File: src/rtl/decode_stage_hs.sv
// RV32I/M decode stage with valid/ready handshake and a load scoreboard that stalls load-use hazards locally.
// Optional illegal-instruction flag: define DECODE_ILLEGAL_TRAP_EN to add illegal_o.
module decode_stage_hs #(
    parameter int XLEN     = 32,
    parameter int M_EXT    = 1,
    parameter int LOAD_LAT = 1
) (
    input  logic            clk_i,
    input  logic            rst_ni,
    input  logic [XLEN-1:0] pc_i,
    input  logic [31:0]     inst_i,
    input  logic            valid_i,
    output logic            ready_o,
    input  logic [XLEN-1:0] reg_data1_i,
    input  logic [XLEN-1:0] reg_data2_i,
    output logic [4:0]      rs1_addr_o,
    output logic [4:0]      rs2_addr_o,
    input  logic            flush_i,
    output logic            valid_o,
    input  logic            ready_i,
    output logic [XLEN-1:0] pc_o,
    output logic [XLEN-1:0] imm_o,
    output logic [XLEN-1:0] rs1_o,
    output logic [XLEN-1:0] rs2_o,
    output logic [4:0]      rd_addr_o,
    output logic [4:0]      fwd_raddr1_o,
    output logic [4:0]      fwd_raddr2_o,
    output logic            rd_we_o,
    output logic            shiftsel_o,
    output logic            addsubsel_o,
    output logic            typesel_o,
    output logic            mem_re_o,
    output logic            mem_we_o,
    output logic [2:0]      opfunc3_o,
    output logic [2:0]      optype_o
`ifdef DECODE_ILLEGAL_TRAP_EN
   ,output logic            illegal_o
`endif
);

    localparam logic [6:0] OP_R     = 7'b0110011;
    localparam logic [6:0] OP_I     = 7'b0010011;
    localparam logic [6:0] OP_L     = 7'b0000011;
    localparam logic [6:0] OP_S     = 7'b0100011;
    localparam logic [6:0] OP_B     = 7'b1100011;
    localparam logic [6:0] OP_LUI   = 7'b0110111;
    localparam logic [6:0] OP_AUIPC = 7'b0010111;
    localparam logic [6:0] OP_JAL   = 7'b1101111;
    localparam logic [6:0] OP_JALR  = 7'b1100111;
    localparam logic [6:0] F7_ALT   = 7'b0100000;
    localparam logic [6:0] F7_MUL   = 7'b0000001;

    localparam logic [2:0] OT_R = 3'b000, OT_I = 3'b001, OT_B = 3'b010, OT_S = 3'b011;
    localparam logic [2:0] OT_U = 3'b100, OT_M = 3'b101, OT_J = 3'b110, OT_X = 3'b111;

    typedef struct packed {
        logic [XLEN-1:0] pc;
        logic [XLEN-1:0] imm;
        logic [XLEN-1:0] rs1;
        logic [XLEN-1:0] rs2;
        logic [4:0]      rd;
        logic [4:0]      ra1;
        logic [4:0]      ra2;
        logic            rd_we;
        logic            shiftsel;
        logic            addsubsel;
        logic            typesel;
        logic            mem_re;
        logic            mem_we;
        logic [2:0]      func3;
        logic [2:0]      optype;
`ifdef DECODE_ILLEGAL_TRAP_EN
        logic            illegal;
`endif
    } dec_t;

    dec_t dec_d, dec_q;
    logic valid_d, valid_q;
    logic rs1_used, rs2_used;
    logic hz_out, hz_sb;
    logic adv, accept;

    logic [6:0] opcode, funct7;
    assign opcode = inst_i[6:0];
    assign funct7 = inst_i[31:25];

    assign rs1_addr_o = inst_i[19:15];
    assign rs2_addr_o = inst_i[24:20];

    function automatic logic rs_hit(input logic [4:0] rd, input logic [4:0] a1, input logic [4:0] a2,
                                    input logic u1, input logic u2);
        return (rd != 5'd0) && ((u1 && (a1 == rd)) || (u2 && (a2 == rd)));
    endfunction

    always_comb begin
        dec_d           = '0;
        rs1_used        = 1'b0;
        rs2_used        = 1'b0;
        dec_d.pc        = pc_i;
        dec_d.rs1       = reg_data1_i;
        dec_d.rs2       = reg_data2_i;
        dec_d.rd        = inst_i[11:7];
        dec_d.ra1       = inst_i[19:15];
        dec_d.ra2       = inst_i[24:20];
        dec_d.func3     = inst_i[14:12];
        dec_d.optype    = OT_X;
        dec_d.shiftsel  = (funct7 == F7_ALT);
        dec_d.addsubsel = (opcode == OP_R) && (funct7 == F7_ALT) && (inst_i[14:12] == 3'b000);
        case (opcode)
            OP_R: begin
                dec_d.optype = ((funct7 == F7_MUL) && (M_EXT != 0)) ? OT_M : OT_R;
                dec_d.rd_we  = 1'b1;
                rs1_used     = 1'b1;
                rs2_used     = 1'b1;
            end
            OP_I: begin
                dec_d.optype = OT_I;
                dec_d.imm    = XLEN'($signed(inst_i[31:20]));
                dec_d.rd_we  = 1'b1;
                rs1_used     = 1'b1;
            end
            OP_L: begin
                dec_d.optype = OT_I;
                dec_d.imm    = XLEN'($signed(inst_i[31:20]));
                dec_d.rd_we  = 1'b1;
                dec_d.mem_re = 1'b1;
                rs1_used     = 1'b1;
            end
            OP_S: begin
                dec_d.optype = OT_S;
                dec_d.imm    = XLEN'($signed({inst_i[31:25], inst_i[11:7]}));
                dec_d.mem_we = 1'b1;
                rs1_used     = 1'b1;
                rs2_used     = 1'b1;
            end
            OP_B: begin
                dec_d.optype = OT_B;
                dec_d.imm    = XLEN'($signed({inst_i[31], inst_i[7], inst_i[30:25], inst_i[11:8], 1'b0}));
                rs1_used     = 1'b1;
                rs2_used     = 1'b1;
            end
            OP_LUI, OP_AUIPC: begin
                dec_d.optype  = OT_U;
                dec_d.imm     = XLEN'($signed({inst_i[31:12], 12'b0}));
                dec_d.rd_we   = 1'b1;
                dec_d.typesel = (opcode == OP_LUI);
            end
            OP_JAL: begin
                dec_d.optype  = OT_J;
                dec_d.imm     = XLEN'($signed({inst_i[31], inst_i[19:12], inst_i[20], inst_i[30:21], 1'b0}));
                dec_d.rd_we   = 1'b1;
                dec_d.typesel = 1'b1;
            end
            OP_JALR: begin
                dec_d.optype = OT_J;
                dec_d.imm    = XLEN'($signed(inst_i[31:20]));
                dec_d.rd_we  = 1'b1;
                rs1_used     = 1'b1;
            end
            default: ;
        endcase
        if (dec_d.optype == OT_U) dec_d.func3 = 3'b000;
        if (dec_d.rd == 5'd0)     dec_d.rd_we = 1'b0;
`ifdef DECODE_ILLEGAL_TRAP_EN
        // An M opcode without M support is flagged but still decoded as R-type.
        dec_d.illegal = (dec_d.optype == OT_X) || ((opcode == OP_R) && (funct7 == F7_MUL) && (M_EXT == 0));
        if (dec_d.illegal) begin
            dec_d.rd_we  = 1'b0;
            dec_d.mem_re = 1'b0;
            dec_d.mem_we = 1'b0;
        end
`endif
    end

    assign hz_out = valid_q && dec_q.mem_re && rs_hit(dec_q.rd, inst_i[19:15], inst_i[24:20], rs1_used, rs2_used);

    // In-flight loads that have left decode but whose data is not yet forwardable.
    if (LOAD_LAT > 1) begin : g_sb
        logic                       push;
        logic [LOAD_LAT-2:0]        sb_v_q;
        logic [LOAD_LAT-2:0][4:0]   sb_rd_q;

        assign push = valid_q && ready_i && dec_q.mem_re && !flush_i;

        always_ff @(posedge clk_i or negedge rst_ni) begin
            if (!rst_ni) begin
                sb_v_q  <= '0;
                sb_rd_q <= '0;
            end else begin
                sb_v_q[0]  <= push;
                sb_rd_q[0] <= push ? dec_q.rd : 5'd0;
                for (int k = 1; k < LOAD_LAT - 1; k++) begin
                    sb_v_q[k]  <= sb_v_q[k-1];
                    sb_rd_q[k] <= sb_rd_q[k-1];
                end
            end
        end

        always_comb begin
            hz_sb = 1'b0;
            for (int k = 0; k < LOAD_LAT - 1; k++) begin
                if (sb_v_q[k] && rs_hit(sb_rd_q[k], inst_i[19:15], inst_i[24:20], rs1_used, rs2_used))
                    hz_sb = 1'b1;
            end
        end
    end else begin : g_nosb
        assign hz_sb = 1'b0;
    end

    assign adv     = !valid_q || ready_i;
    assign ready_o = adv && !(hz_out || hz_sb) && !flush_i;
    assign accept  = valid_i && ready_o;

    always_comb begin
        valid_d = valid_q;
        if (flush_i)     valid_d = 1'b0;
        else if (accept) valid_d = 1'b1;
        else if (adv)    valid_d = 1'b0;
    end

    always_ff @(posedge clk_i or negedge rst_ni) begin
        if (!rst_ni) begin
            valid_q <= 1'b0;
            dec_q   <= '0;
        end else begin
            valid_q <= valid_d;
            if (accept) dec_q <= dec_d;
        end
    end

    assign valid_o      = valid_q;
    assign pc_o         = dec_q.pc;
    assign imm_o        = dec_q.imm;
    assign rs1_o        = dec_q.rs1;
    assign rs2_o        = dec_q.rs2;
    assign rd_addr_o    = dec_q.rd;
    assign fwd_raddr1_o = dec_q.ra1;
    assign fwd_raddr2_o = dec_q.ra2;
    assign rd_we_o      = dec_q.rd_we;
    assign shiftsel_o   = dec_q.shiftsel;
    assign addsubsel_o  = dec_q.addsubsel;
    assign typesel_o    = dec_q.typesel;
    assign mem_re_o     = dec_q.mem_re;
    assign mem_we_o     = dec_q.mem_we;
    assign opfunc3_o    = dec_q.func3;
    assign optype_o     = dec_q.optype;
`ifdef DECODE_ILLEGAL_TRAP_EN
    assign illegal_o    = dec_q.illegal;
`endif

endmodule

File: config.mk
export PLATFORM = asap7
export DESIGN_NAME = decode_stage_hs
export DESIGN_NICKNAME = d
export VERILOG_FILES = /design/src/rtl/decode_stage_hs.sv
export SDC_FILE = /design/constraint.sdc
export NUM_CORES = 1
export LEC_CHECK = 0
export BUFFER_PORTS_ARGS = -buffer_cell BUFx2_ASAP7_75t_R
export CAP_MARGIN = 20
export CELL_PAD_IN_SITES_DETAIL_PLACEMENT = 0
export CELL_PAD_IN_SITES_GLOBAL_PLACEMENT = 1
export CORE_AREA = 1.2 1.2 18.6 18.8
export CORNER = TC
export CTS_CLUSTER_DIAMETER = 5
export CTS_CLUSTER_SIZE = 16
export DETAILED_ROUTE_END_ITERATION = 10
export DIE_AREA = 0 0 19.8 20
export PLACE_DENSITY = 0.86
export SYNTH_ARGS = -nofsm -noshare
export SYNTH_HDL_FRONTEND = slang
export SYNTH_SLANG_ARGS = --single-unit
File: constraint.sdc
# times in ps, capacitances in fF
create_clock -name clk_i -period 420 [get_ports clk_i]
set_input_delay 63 -clock clk_i [delete_from_list [all_inputs] [get_ports clk_i]]
set_output_delay 63 -clock clk_i [all_outputs]
set_load 1 [all_outputs]
-- Word level (Yosys, flattened, before mapping)
Cells that the tools add are included.
- eq/ne operators: 14
- mux-type cells: 14
- reduce and logical (&&, ||, !) cells: 26
- operators by type and width (cell ; number):
    32-bit case mux with 5 select lines ; 1
    7-bit by 6-bit equality test with 1-bit output (second input constant) ; 4
    7-bit equality test (second input constant) ; 3
    3-bit case mux with 6 select lines ; 1
    7-bit by 5-bit equality test with 1-bit output (second input constant) ; 2
    5-bit equality test ; 2
    1-bit logical AND ; 10
    1-bit 2-to-1 mux ; 9
    7-bit by 1-bit equality test with 1-bit output (second input constant) ; 1
    7-bit by 2-bit equality test with 1-bit output (second input constant) ; 1
    7-bit OR reduction ; 1
    3-bit 2-to-1 mux ; 2
    2-bit OR reduction ; 3
    3-bit OR reduction ; 2
    6-bit OR reduction ; 1
    5-bit logical NOT ; 1
    5-bit nonzero test ; 1
    3-bit equality test (second input constant) ; 1
    1-bit logical NOT ; 3
    3-bit logical NOT ; 1
    3-bit nonzero test ; 1
    1-bit logical OR ; 2
    1-bit case mux with 2 select lines ; 1
- register bits after elaboration: 156
- input port bits: 133
- output and inout port bits: 167

-- Depth between registers and ports, before layout
Gate-level depths: netlist of the first run.
- depth after elaboration: 13
- gate-level depth with buffers: 9
- depth with buffers taken out: 5

-- Least setup slack after synthesis of the first run
Ideal clock, no wire load.
- kind: flip-flop to output port
- start point: register dec_q, in the netlist rd_addr_o[0]
- end point: output port ready_o
- data arrival time: 264.1 ps
- required time: 357.0 ps
- path slack: 92.9 ps
- cell stages (with the launch flop): 7
- buffers on the path: 1
- path through: DFFASRHQNx1 -> XOR2x2 -> AND3x1 -> AND5x1 -> AOI22x1 -> BUFx3 -> AND2x2
- longest elaborated chain between the ends: 8
- ends and longest elaborated chain (item ; RTL line ; text):
    start, declared ; 77 ; dec_t dec_d, dec_q;
    start signal, assigned ; 224 ; dec_q <= '0;
    start signal, assigned ; 227 ; if (accept) dec_q <= dec_d;
    5-bit equality test ; 92 ; return (rd != 5'd0) && ((u1 && (a1 == rd)) || (u2 && (a2 == rd)));
    1-bit logical AND ; 92 ;
    1-bit logical OR ; 92 ;
    1-bit logical AND * ; 92 ;
    1-bit logical AND * ; 175 ; assign hz_out = valid_q && dec_q.mem_re && rs_hit(dec_q.rd, inst_i[19:15], inst_i[24:20], rs1_used, rs2_used);
    1-bit logical NOT * ; 211 ; assign ready_o = adv && !(hz_out || hz_sb) && !flush_i;
    1-bit logical AND * (2 in a row) ; 211 ;
    end, declared ; 13 ; output logic ready_o,
Mark *: on every way between the ends. The rest lies on a longest branch, timed or not.

-- Worst setup path in the final report of the first run
- start point: register dec_q, in the netlist rd_addr_o[1]
- end point: output port ready_o
Same word-level chain as after synthesis.

==> results of run 1 <==
==> metrics by stage <==
step | worst slack, ps | area, µm² | power [W] | hold slack [ps] | util
after global placement | 59.7 | 146 | 0.000707 | 57.3 | 0.486
after CTS | 13.0 | 157 | 0.00110 | 0.0180 | 0.525
final | 15.5 | 158 | 0.00110 | 4.81 | 0.528
after floorplan | 92.9 | 126 | 0.000598 | 41.8 | -
after global routing | 1.96 | 158 | 0.00113 | -0.154 | 0.528
after detailed placement | 58.7 | 146 | 0.000710 | 57.3 | 0.486
==> cells in the final DEF, fill, tap and decap left out, types with 10 or more instances in the layout <==
cell	Yosys	final
OA22x2	19	19
DFFASRHQNx1	156	156
TIEHIx1	1	156
BUFx3	19	11
AND2x2	29	29
XOR2x2	10	10
BUFx10	0	19
AO21x2	48	48
BUFx2	36	405
AND4x1	12	12
INVx1	157	157
OA211x2	119	119
AO21x1	72	72
==> power breakdown <==
group	switching, W	internal, W
clock	0.000175	0.000203
sequential	0.0000179	0.000388
combinational	0.000148	0.000165
==> flip-flops by register name, indices dropped and copies added, names as in the netlist <==
name	flops
mem_re_o	1
optype_o	3
addsubsel_o	1
shiftsel_o	1
pc_o	32
rd_addr_o	5
rs2_o	32
rd_we_o	1
fwd_raddr2_o	5
typesel_o	1
imm_o	32
valid_o	1
rs1_o	32
fwd_raddr1_o	5
mem_we_o	1
opfunc3_o	3
==> kinds of logic after synthesis <==
logic type,after synthesis
buf+inv,237
simple gates,88
other cells,1
flops,156
compound gates,300
xor+xnor,10
==> area by class of cell <==
type,instances,area [µm²]
tie,156,6.82
inverter,164,7.30
fill,1586,142
multi-input combinational,398,44.7
tap,128,3.73
clock buffer,22,3.99
timing repair buffer,422,31.6
sequential,156,59.1
clock inverter,9,0.758
==> worst register-to-register path, stage by stage, from the launching register on <==
cell	delay, ps
DFFASRHQNx1	68
NOR2x1	26
OR3x1	55
BUFx3	38
AOI21x1	20
BUFx10	33
AO21x2	124
==> metal layers <==
metal / routed length (µm) / vias to the layer above
M7: 0 / -
M6: 1 / 0
M5: 148 / 2
M4: 557 / 149
M3: 1560 / 884
M2: 1150 / 5439
M1: - / 3607
==> worst min path at each step <==
stage	slack [ps]	cells past startpoint	endpoint
3_3_place_gp	57	1	imm_o[11]$_DFFE_PN0P_
3_5_place_dp	57	1	imm_o[4]$_DFFE_PN0P_
4_1_cts	0.02	2	rs2_o[22]$_DFFE_PN0P_
5_1_grt	-0.2	2	opfunc3_o[1]$_DFFE_PN0P_
2_1_floorplan	42	0	addsubsel_o$_DFFE_PN0P_
6_report	5	2	opfunc3_o[1]$_DFFE_PN0P_
==> reports/metrics.cfg, run 1 <==
[floorplan]
core_um2=300
fp.dieW_um=19.8
rows=64
chipHeight_um=20
die_area_um2=396
ios=300
initial_core_util=0.396

[clocking]
clock_sinks=156
htreeDepth=4
cts_root_buffer=BUFx4
post_cts_resized=0
clkTransAtPathRegs_ps=19
cts_tree=done
numCtsBuffers=17
cts_setup_buffers=0
clk-insertion-delay-late_ps=85
cts_buffer_depth=2
holdBufCountCts=93

[global_route]
grt_usage=0.102
grtUsagem4=0.0560
grt_max_degree=107
grt.busiest_layer=M2
grt_pass1_vias=9252
grt_pass1_wl_mm=5.17
grt_util_m3=0.191
m2_usage=0.229
grt_overflow=0

[critical_path]
cp.arrival_ps=342
critPathRequiredTime_ps=357
critical_path_buf_inv_count=1
worst-path-stages=6
rr_worst_depth=6
crit_start=rd_addr_o[1]$_DFFE_PN0P_
cp_max_fo=3
cpPeakStageDelay_ps=74
cp-end-kind=output pin
startpoint_type=flip-flop
r2r-start=valid_o$_DFFE_PN0P_
crit_type=reg -> out
path_cells=XOR2x2 -> AND3x1 -> AND5x1 -> AOI22x1 -> AND2x2 -> BUFx2
path_delay_family=simple AND/OR/NAND/NOR gates
crit_path_end=ready_o
rrSetupSlack_ps=33
crit_slowest_cell=DFFASRHQNx1
r2r-end=rs1_o[18]$_DFFE_PN0P_

[synth]
synthAdderAreaFrac=0
syn-cell-area_um2=119
synth_area_per_cell_um2=0.150
synth_ff_type=DFFASRHQNx1
synth_top_area_frac=0.498
synthCells=792
synth_most_common_cell=INVx1
ys_types=45
seq_area_frac_synth=0.498
synth_xor_area_frac=0.0135
synthTopCellsByArea=DFFASRHQNx1, OA211x2, INVx1, AO21x1, AO21x2
synthArstFlopShare=1.00
synth_comb_area_leader=compound AO/OA/AOI/OAI gates
synth_common_cells=INVx1, DFFASRHQNx1, OA211x2
synth_simple_gate_area_frac=0.0759
synth_compound_area_frac=0.287
ys_ff_latch=156
yosysWarnings=1
synth_area_leader_cell=DFFASRHQNx1

[power]
p_leak_nw=116
max-vdd-ir-drop_mv=2.33
p_per_area_mw_per_mm2=6950

[routing]
wl_mm=3.41
detail-route-antenna-nets=0
wire_per_inst_um=2.34
drt-pass1-iter-count=5
vias_per_cell=6.93
drcViolationCount=0
drt_iter0_markers=345
vias=10100

[placement]
place.gp.congestion=0.585
dp.cells=1320
io_buffers=299
dp_hpwl_mm=2.43

[timing]
fin_crit_sh=0.963
setup-violations-final=0
setup-tns-final_ps=0
hold_viol_final=0
skew_ps=6.37
min_period_ps=405
fmax_mhz=2470
slew_headroom=0.262
finalMaxSlewViolations=0
rsz0062_at_grt=no
tightest_slew_ps=236

[final_layout]
areaGrowthSynthToFinish_pct=33.1
stdcell_count=1455
layout-drive-gt1-share=0.528
n_antenna_cell=0
final_nets=1448

[worst_hold_path]
hold_path_class=in -> reg
hold_start=inst_i[13]

[run]
drv_cap=0

[run_status]
status=finished clean

No activity file was read; power rests on OpenSTA's default activity.
==> run 2, diff against run 1 <==
CORE_AREA = 1 1 18.4 18.6   (was 1.2 1.2 18.6 18.8)
DIE_AREA = 0 0 19.4 19.6   (was 0 0 19.8 20)
==> run 2 against run 1 <==
  * Total power grew 0.98%
  * Die area down 4.0%
  * Highest routed layer is now M5
  * Sequential share of layout area about the same
  * Critical endpoint unchanged
  * Non-clock buffer count decreased by 1
  * Flip-flop and latch count did not move
  * Setup slack better by 1.6 ps
  * Routed wire length is 2.8% lower
  * Clock power up 3%
  * Critical path depth unchanged
  * Via count rose by 0.27%
  * Maximum frequency grew 0.40%
  * Largest cell class unchanged
  * Worst hold slack gained 1.7 ps
==> reports/metrics.cfg, run 2 (synthesized netlist as in run 1, its figures left out) <==
[final_layout]
mostFrequentLayoutCell=BUFx2
n_antenna_cell=0
final_cell_mix=BUFx2, INVx1, DFFASRHQNx1, TIEHIx1, OA211x2
fill_cells=1561
layout-drive-gt1-share=0.527
regArea_um2=59.1
final_nets=1447
multiInputGateArea_um2=44.7
areaGrowthSynthToFinish_pct=33.3

[routing]
vias_per_cell=6.95
wire_per_inst_um=2.28
drt_iter0_markers=411
detail-route-antenna-nets=0
wl_mm=3.31
drcViolationCount=0
drt-pass1-iter-count=4
vias=10100

[timing]
rsz0062_at_grt=no
slew_headroom=0.101
fin_crit_sh=0.959
min_period_ps=403
skew_ps=5.64
tightest_slew_ps=288
fmax_mhz=2480
hold_slack_ps=6.52
setup-tns-final_ps=0
finalMaxSlewViolations=0
setup-violations-final=0
hold_viol_final=0
fin_ws_ps=17.1

[clocking]
clock_sinks=156
numCtsBuffers=17
cts_buffer_depth=2
clk-insertion-delay-late_ps=84
htreeDepth=4
cts_root_buffer=BUFx4
clkTransAtPathRegs_ps=17
cts_tree=done

[critical_path]
cpPeakStageDelay_ps=75
cp_max_fo=3
startpoint_type=flip-flop
critPathRequiredTime_ps=357
r2r-start=rd_addr_o[1]$_DFFE_PN0P_
r2r-end=rs2_o[24]$_DFFE_PN0P_
path_cells=XOR2x2 -> AND3x1 -> AND5x1 -> AOI22x1 -> AND2x2 -> BUFx2
cp-end-kind=output pin
crit_slowest_cell=DFFASRHQNx1
rr_worst_depth=7
crit_type=reg -> out
rrSetupSlack_ps=34
cp.arrival_ps=340

[global_route]
grt_pass1_vias=9244
grt_overflow=0
grt_max_degree=80
grt_usage=0.104
grt_pass1_wl_mm=5.05

[placement]
dp_hpwl_mm=2.37
io_buffers=299
place.gp.congestion=0.564
dp_slack_ps=49.9

[power]
p_leak_nw=116
finalPower_w=0.00111
p_seq_frac=0.367
swShare=0.306
power_frac_comb=0.283
max-vdd-ir-drop_mv=2.33
power.internal_w=0.000769
p_per_area_mw_per_mm2=7000
power_frac_clock=0.351
p_sw_w=0.000339

[floorplan]
rows=64
die_area_um2=380
chipHeight_um=19.6
fp.dieW_um=19.4
ios=300
core_um2=300
initial_core_util=0.396

[worst_hold_path]
min_to=rd_addr_o[2]$_DFFE_PN0P_
hold_path_class=in -> reg
min_path_cells=2
hold_start=inst_i[9]

[run]
drv_cap=0

[run_status]
status=finished clean

==> run 2: changes by cell type in the layout (fill, tap and decap cells not counted), sizes merged <==
cell | previous run | this run
INV | 173 | 172
==> run 2: worst max-delay path by stage <==
stage,end,cells past startpoint,startpoint
after floorplan,ready_o,6,rd_addr_o[0]$_DFFE_PN0P_
after global placement,rs2_o[0]$_DFFE_PN0P_,7,inst_i[4]
after detailed placement,pc_o[29]$_DFFE_PN0P_,7,inst_i[4]
after CTS,ready_o,6,rd_addr_o[1]$_DFFE_PN0P_
after global routing,ready_o,6,rd_addr_o[1]$_DFFE_PN0P_
final,ready_o,6,rd_addr_o[0]$_DFFE_PN0P_
==> run 2: stage by stage <==
step	cell area [µm²]	utilization	cells
floorplan	126	-	947
global placement	146	0.486	1319
detailed placement	146	0.486	1319
CTS	156	0.522	1430
global route	158	0.528	1454
finish	158	0.528	1454
==> run 2: per-layer routing <==
layer / up-vias / GRT usage / wire, µm / share of wire
M2: 5443 / 0.243 / 1180 / 0.36
M3: 906 / 0.196 / 1510 / 0.46
M7: - / 0 / 0 / 0
M6: 0 / 0 / 0 / 0
M5: 0 / 0.0289 / 142 / 0.043
M4: 154 / 0.0446 / 473 / 0.14
M1: 3605 / - / - / -
==> run 2: layout make-up <==
class | count | share of cell area
Clock buffer | 23 | 0.0270
Clock inverter | 8 | 0.00442
Inverter | 164 | 0.0462
Multi-Input combinational cell | 398 | 0.282
Sequential cell | 156 | 0.374
Tap cell | 128 | 0.0236
Tie cell | 156 | 0.0431
Timing Repair Buffer | 421 | 0.200
==> run 2: worst max-delay path: cells and delay by family (launching register included) <==
| family | cells | cell delay, ps |
|---|---|---|
| buffers and inverters | 1 | 20 |
| XOR/XNOR | 1 | 47 |
| AO/OA/AOI/OAI | 1 | 18 |
| flip-flops | 1 | 75 |
| AND/OR/NAND/NOR | 3 | 96 |
==> run 2: what timing repair did <==
item	4_1_cts	5_1_grt
hold buffers	80	23
gates resized for setup	0	0
setup endpoints to repair	0	1
endpoints found under the hold margin	80	26
setup buffers	0	1
==> run 2: power by group through the flow <==
stage | logic, W | registers [W] | clock network (W)
floorplan | 0.000187 | 0.000412 | 0
global placement | 0.000294 | 0.000413 | 0
detailed placement | 0.000296 | 0.000414 | 0
CTS | 0.000310 | 0.000407 | 0.000394
global route | 0.000330 | 0.000408 | 0.000405
finish | 0.000313 | 0.000406 | 0.000389
==> run 3, diff against run 2 <==
--- a/config.mk
+++ b/config.mk
@@ -16,4 +16,5 @@
 export DETAILED_ROUTE_END_ITERATION = 10
 export DIE_AREA = 0 0 19.4 19.6
+export HOLD_SLACK_MARGIN = 3.0
 export PLACE_DENSITY = 0.86
 export SYNTH_ARGS = -nofsm -noshare
==> constraint.sdc (replaced) <==
# times in ps, capacitances in fF
create_clock -name clk_i -period 420 [get_ports clk_i]
set_input_delay 84 -clock clk_i [delete_from_list [all_inputs] [get_ports clk_i]]
set_output_delay 84 -clock clk_i [all_outputs]
set_load 1 [all_outputs]
==> run 3 against run 2 <==
  * Combinational power is 4% lower
  * Critical path type unchanged
  * Largest cell class unchanged
  * Largest power group unchanged
  * Clock power hardly changed
  * Utilization is 2.0 points lower
==> reports/metrics.cfg, run 3 (synthesized netlist as in run 1, its figures left out) <==
[run_status]
status=finished clean

[final_layout]
mostFrequentLayoutCell=BUFx2
final_cell_mix=BUFx2, INVx1, DFFASRHQNx1, TIEHIx1, OA211x2
final_nets=1356
fin_area_um2=152
fill_cells=1583
areaGrowthSynthToFinish_pct=28.3
n_antenna_cell=0
layout-drive-gt1-share=0.493
final_core_util=0.509

[global_route]
grt_pass1_vias=8650
grt_overflow=0
grt_max_degree=138
grt_usage=0.102
grt_pass1_wl_mm=4.89

[placement]
dp_hpwl_mm=2.36
io_buffers=299
dpl_cell_area_um2=146
place.gp.congestion=0.567

[critical_path]
critPathRequiredTime_ps=336
cpPeakStageDelay_ps=72
cp.arrival_ps=328
cp_max_fo=3
crit_type=reg -> out
path_delay_family=simple AND/OR/NAND/NOR gates
startpoint_type=flip-flop
critical_path_buf_inv_count=1
cp-end-kind=output pin
crit_slowest_cell=DFFASRHQNx1
path_cells=XOR2x2 -> AND3x1 -> AND5x1 -> AOI22x1 -> AND2x2 -> BUFx3

[routing]
m3_wirelength_mm=1.43
wl_m2_mm=1.18
drt-pass1-iter-count=4
wl_mm=3.23
wire_per_inst_um=2.37
drcViolationCount=0
detail-route-antenna-nets=0
vias_per_cell=7.02
route.m4.wl_um=469
drt_iter0_markers=341
vias=9572

[clocking]
clk-insertion-delay-late_ps=86
holdBufCountCts=0
numCtsBuffers=17
cts_buffer_depth=2
cts_root_buffer=BUFx4
clkTransAtPathRegs_ps=21
cts_tree=done
clock_sinks=156
htreeDepth=4

[floorplan]
initial_core_util=0.396
fp.dieW_um=19.4
die_area_um2=380
ios=300
core_um2=300
chipHeight_um=19.6
rows=64

[timing]
tightest_slew_ps=235
setup-tns-final_ps=0
hold_slack_ps=7.59
min_period_ps=412
fmax_mhz=2430
slew_headroom=0.267
skew_ps=7.67
rsz0062_at_grt=yes
setup-violations-final=0
fin_crit_sh=0.981
finalMaxSlewViolations=0
hold_viol_final=0

[run]
drv_cap=0

[power]
p_per_area_mw_per_mm2=7200
p_leak_nw=112
max-vdd-ir-drop_mv=2.45

[worst_hold_path]
hold_path_class=in -> async

==> run 3: path summary, 6_finish.rpt <==
check | from | endpoint | slack (ps) | cells after the start
max in group asynchronous | rst_ni | rs1_o[13]$_DFFE_PN0P_ | 252 | 2
worst min-delay path | rst_ni | imm_o[29]$_DFFE_PN0P_ | 8 | 1
worst max-delay path | rd_addr_o[4]$_DFFE_PN0P_ | ready_o | 8 | 6
min in group clk_i | pc_i[19] | pc_o[19]$_DFFE_PN0P_ | 18 | 2
worst max register to register | rd_addr_o[1]$_DFFE_PN0P_ | rs2_o[21]$_DFFE_PN0P_ | 41 | 7
worst min register to register | imm_o[11]$_DFFE_PN0P_ | imm_o[11]$_DFFE_PN0P_ | 56 | 1
==> run 3: layer usage <==
| layer | global-route usage | part of all wire |
|---|---|---|
| M7 | 0 | 0 |
| M6 | 0 | 0 |
| M5 | 0.0317 | 0.046 |
| M4 | 0.0546 | 0.15 |
| M3 | 0.184 | 0.44 |
| M2 | 0.233 | 0.37 |
==> run 3: area by class of cell <==
class                           instances  area, µm²  area share
Inverter                              164       7.30      0.0479
Multi-Input combinational cell        398       44.8       0.294
Tie cell                              156       6.82      0.0448
Clock inverter                         11       1.24     0.00813
Tap cell                              128       3.73      0.0245
Clock buffer                           21       3.97      0.0260
Timing Repair Buffer                  330       25.4       0.167
Sequential cell                       156       59.1       0.388
==> run 3: worst reg2reg max path, delay by kind of cell (launching register included) <==
| family | cells | stage delay (ps) |
|---|---|---|
| compound gates | 3 | 147 |
| xor+xnor | 1 | 32 |
| buf+inv | 2 | 71 |
| flops | 1 | 74 |
| simple gates | 1 | 47 |
==> run 3: repair_timing <==
item                                    in CTS  in global routing
endpoints found under the setup margin       1                  1
setup buffers                                6                  3
resized for setup                            1                  1
pin swaps                                    3                  4
==> run 3: report_power, final <==
part / internal (W) / switching [W] / leakage [nW]
Sequential: 0.000388 / 0.0000175 / 25.4
Combinational: 0.000158 / 0.000144 / 79.2
Clock: 0.000206 / 0.000183 / 7.06
==> run 3: through the flow <==
stage	cells	total power (W)	worst slack [ps]
4_1_cts	1361	0.00110	1.15
3_3_place_gp	1323	0.000708	45.7
2_1_floorplan	947	0.000598	63.3
5_1_grt	1364	0.00113	-5.09
6_report	1364	0.00110	8.12
3_5_place_dp	1323	0.000711	43.7
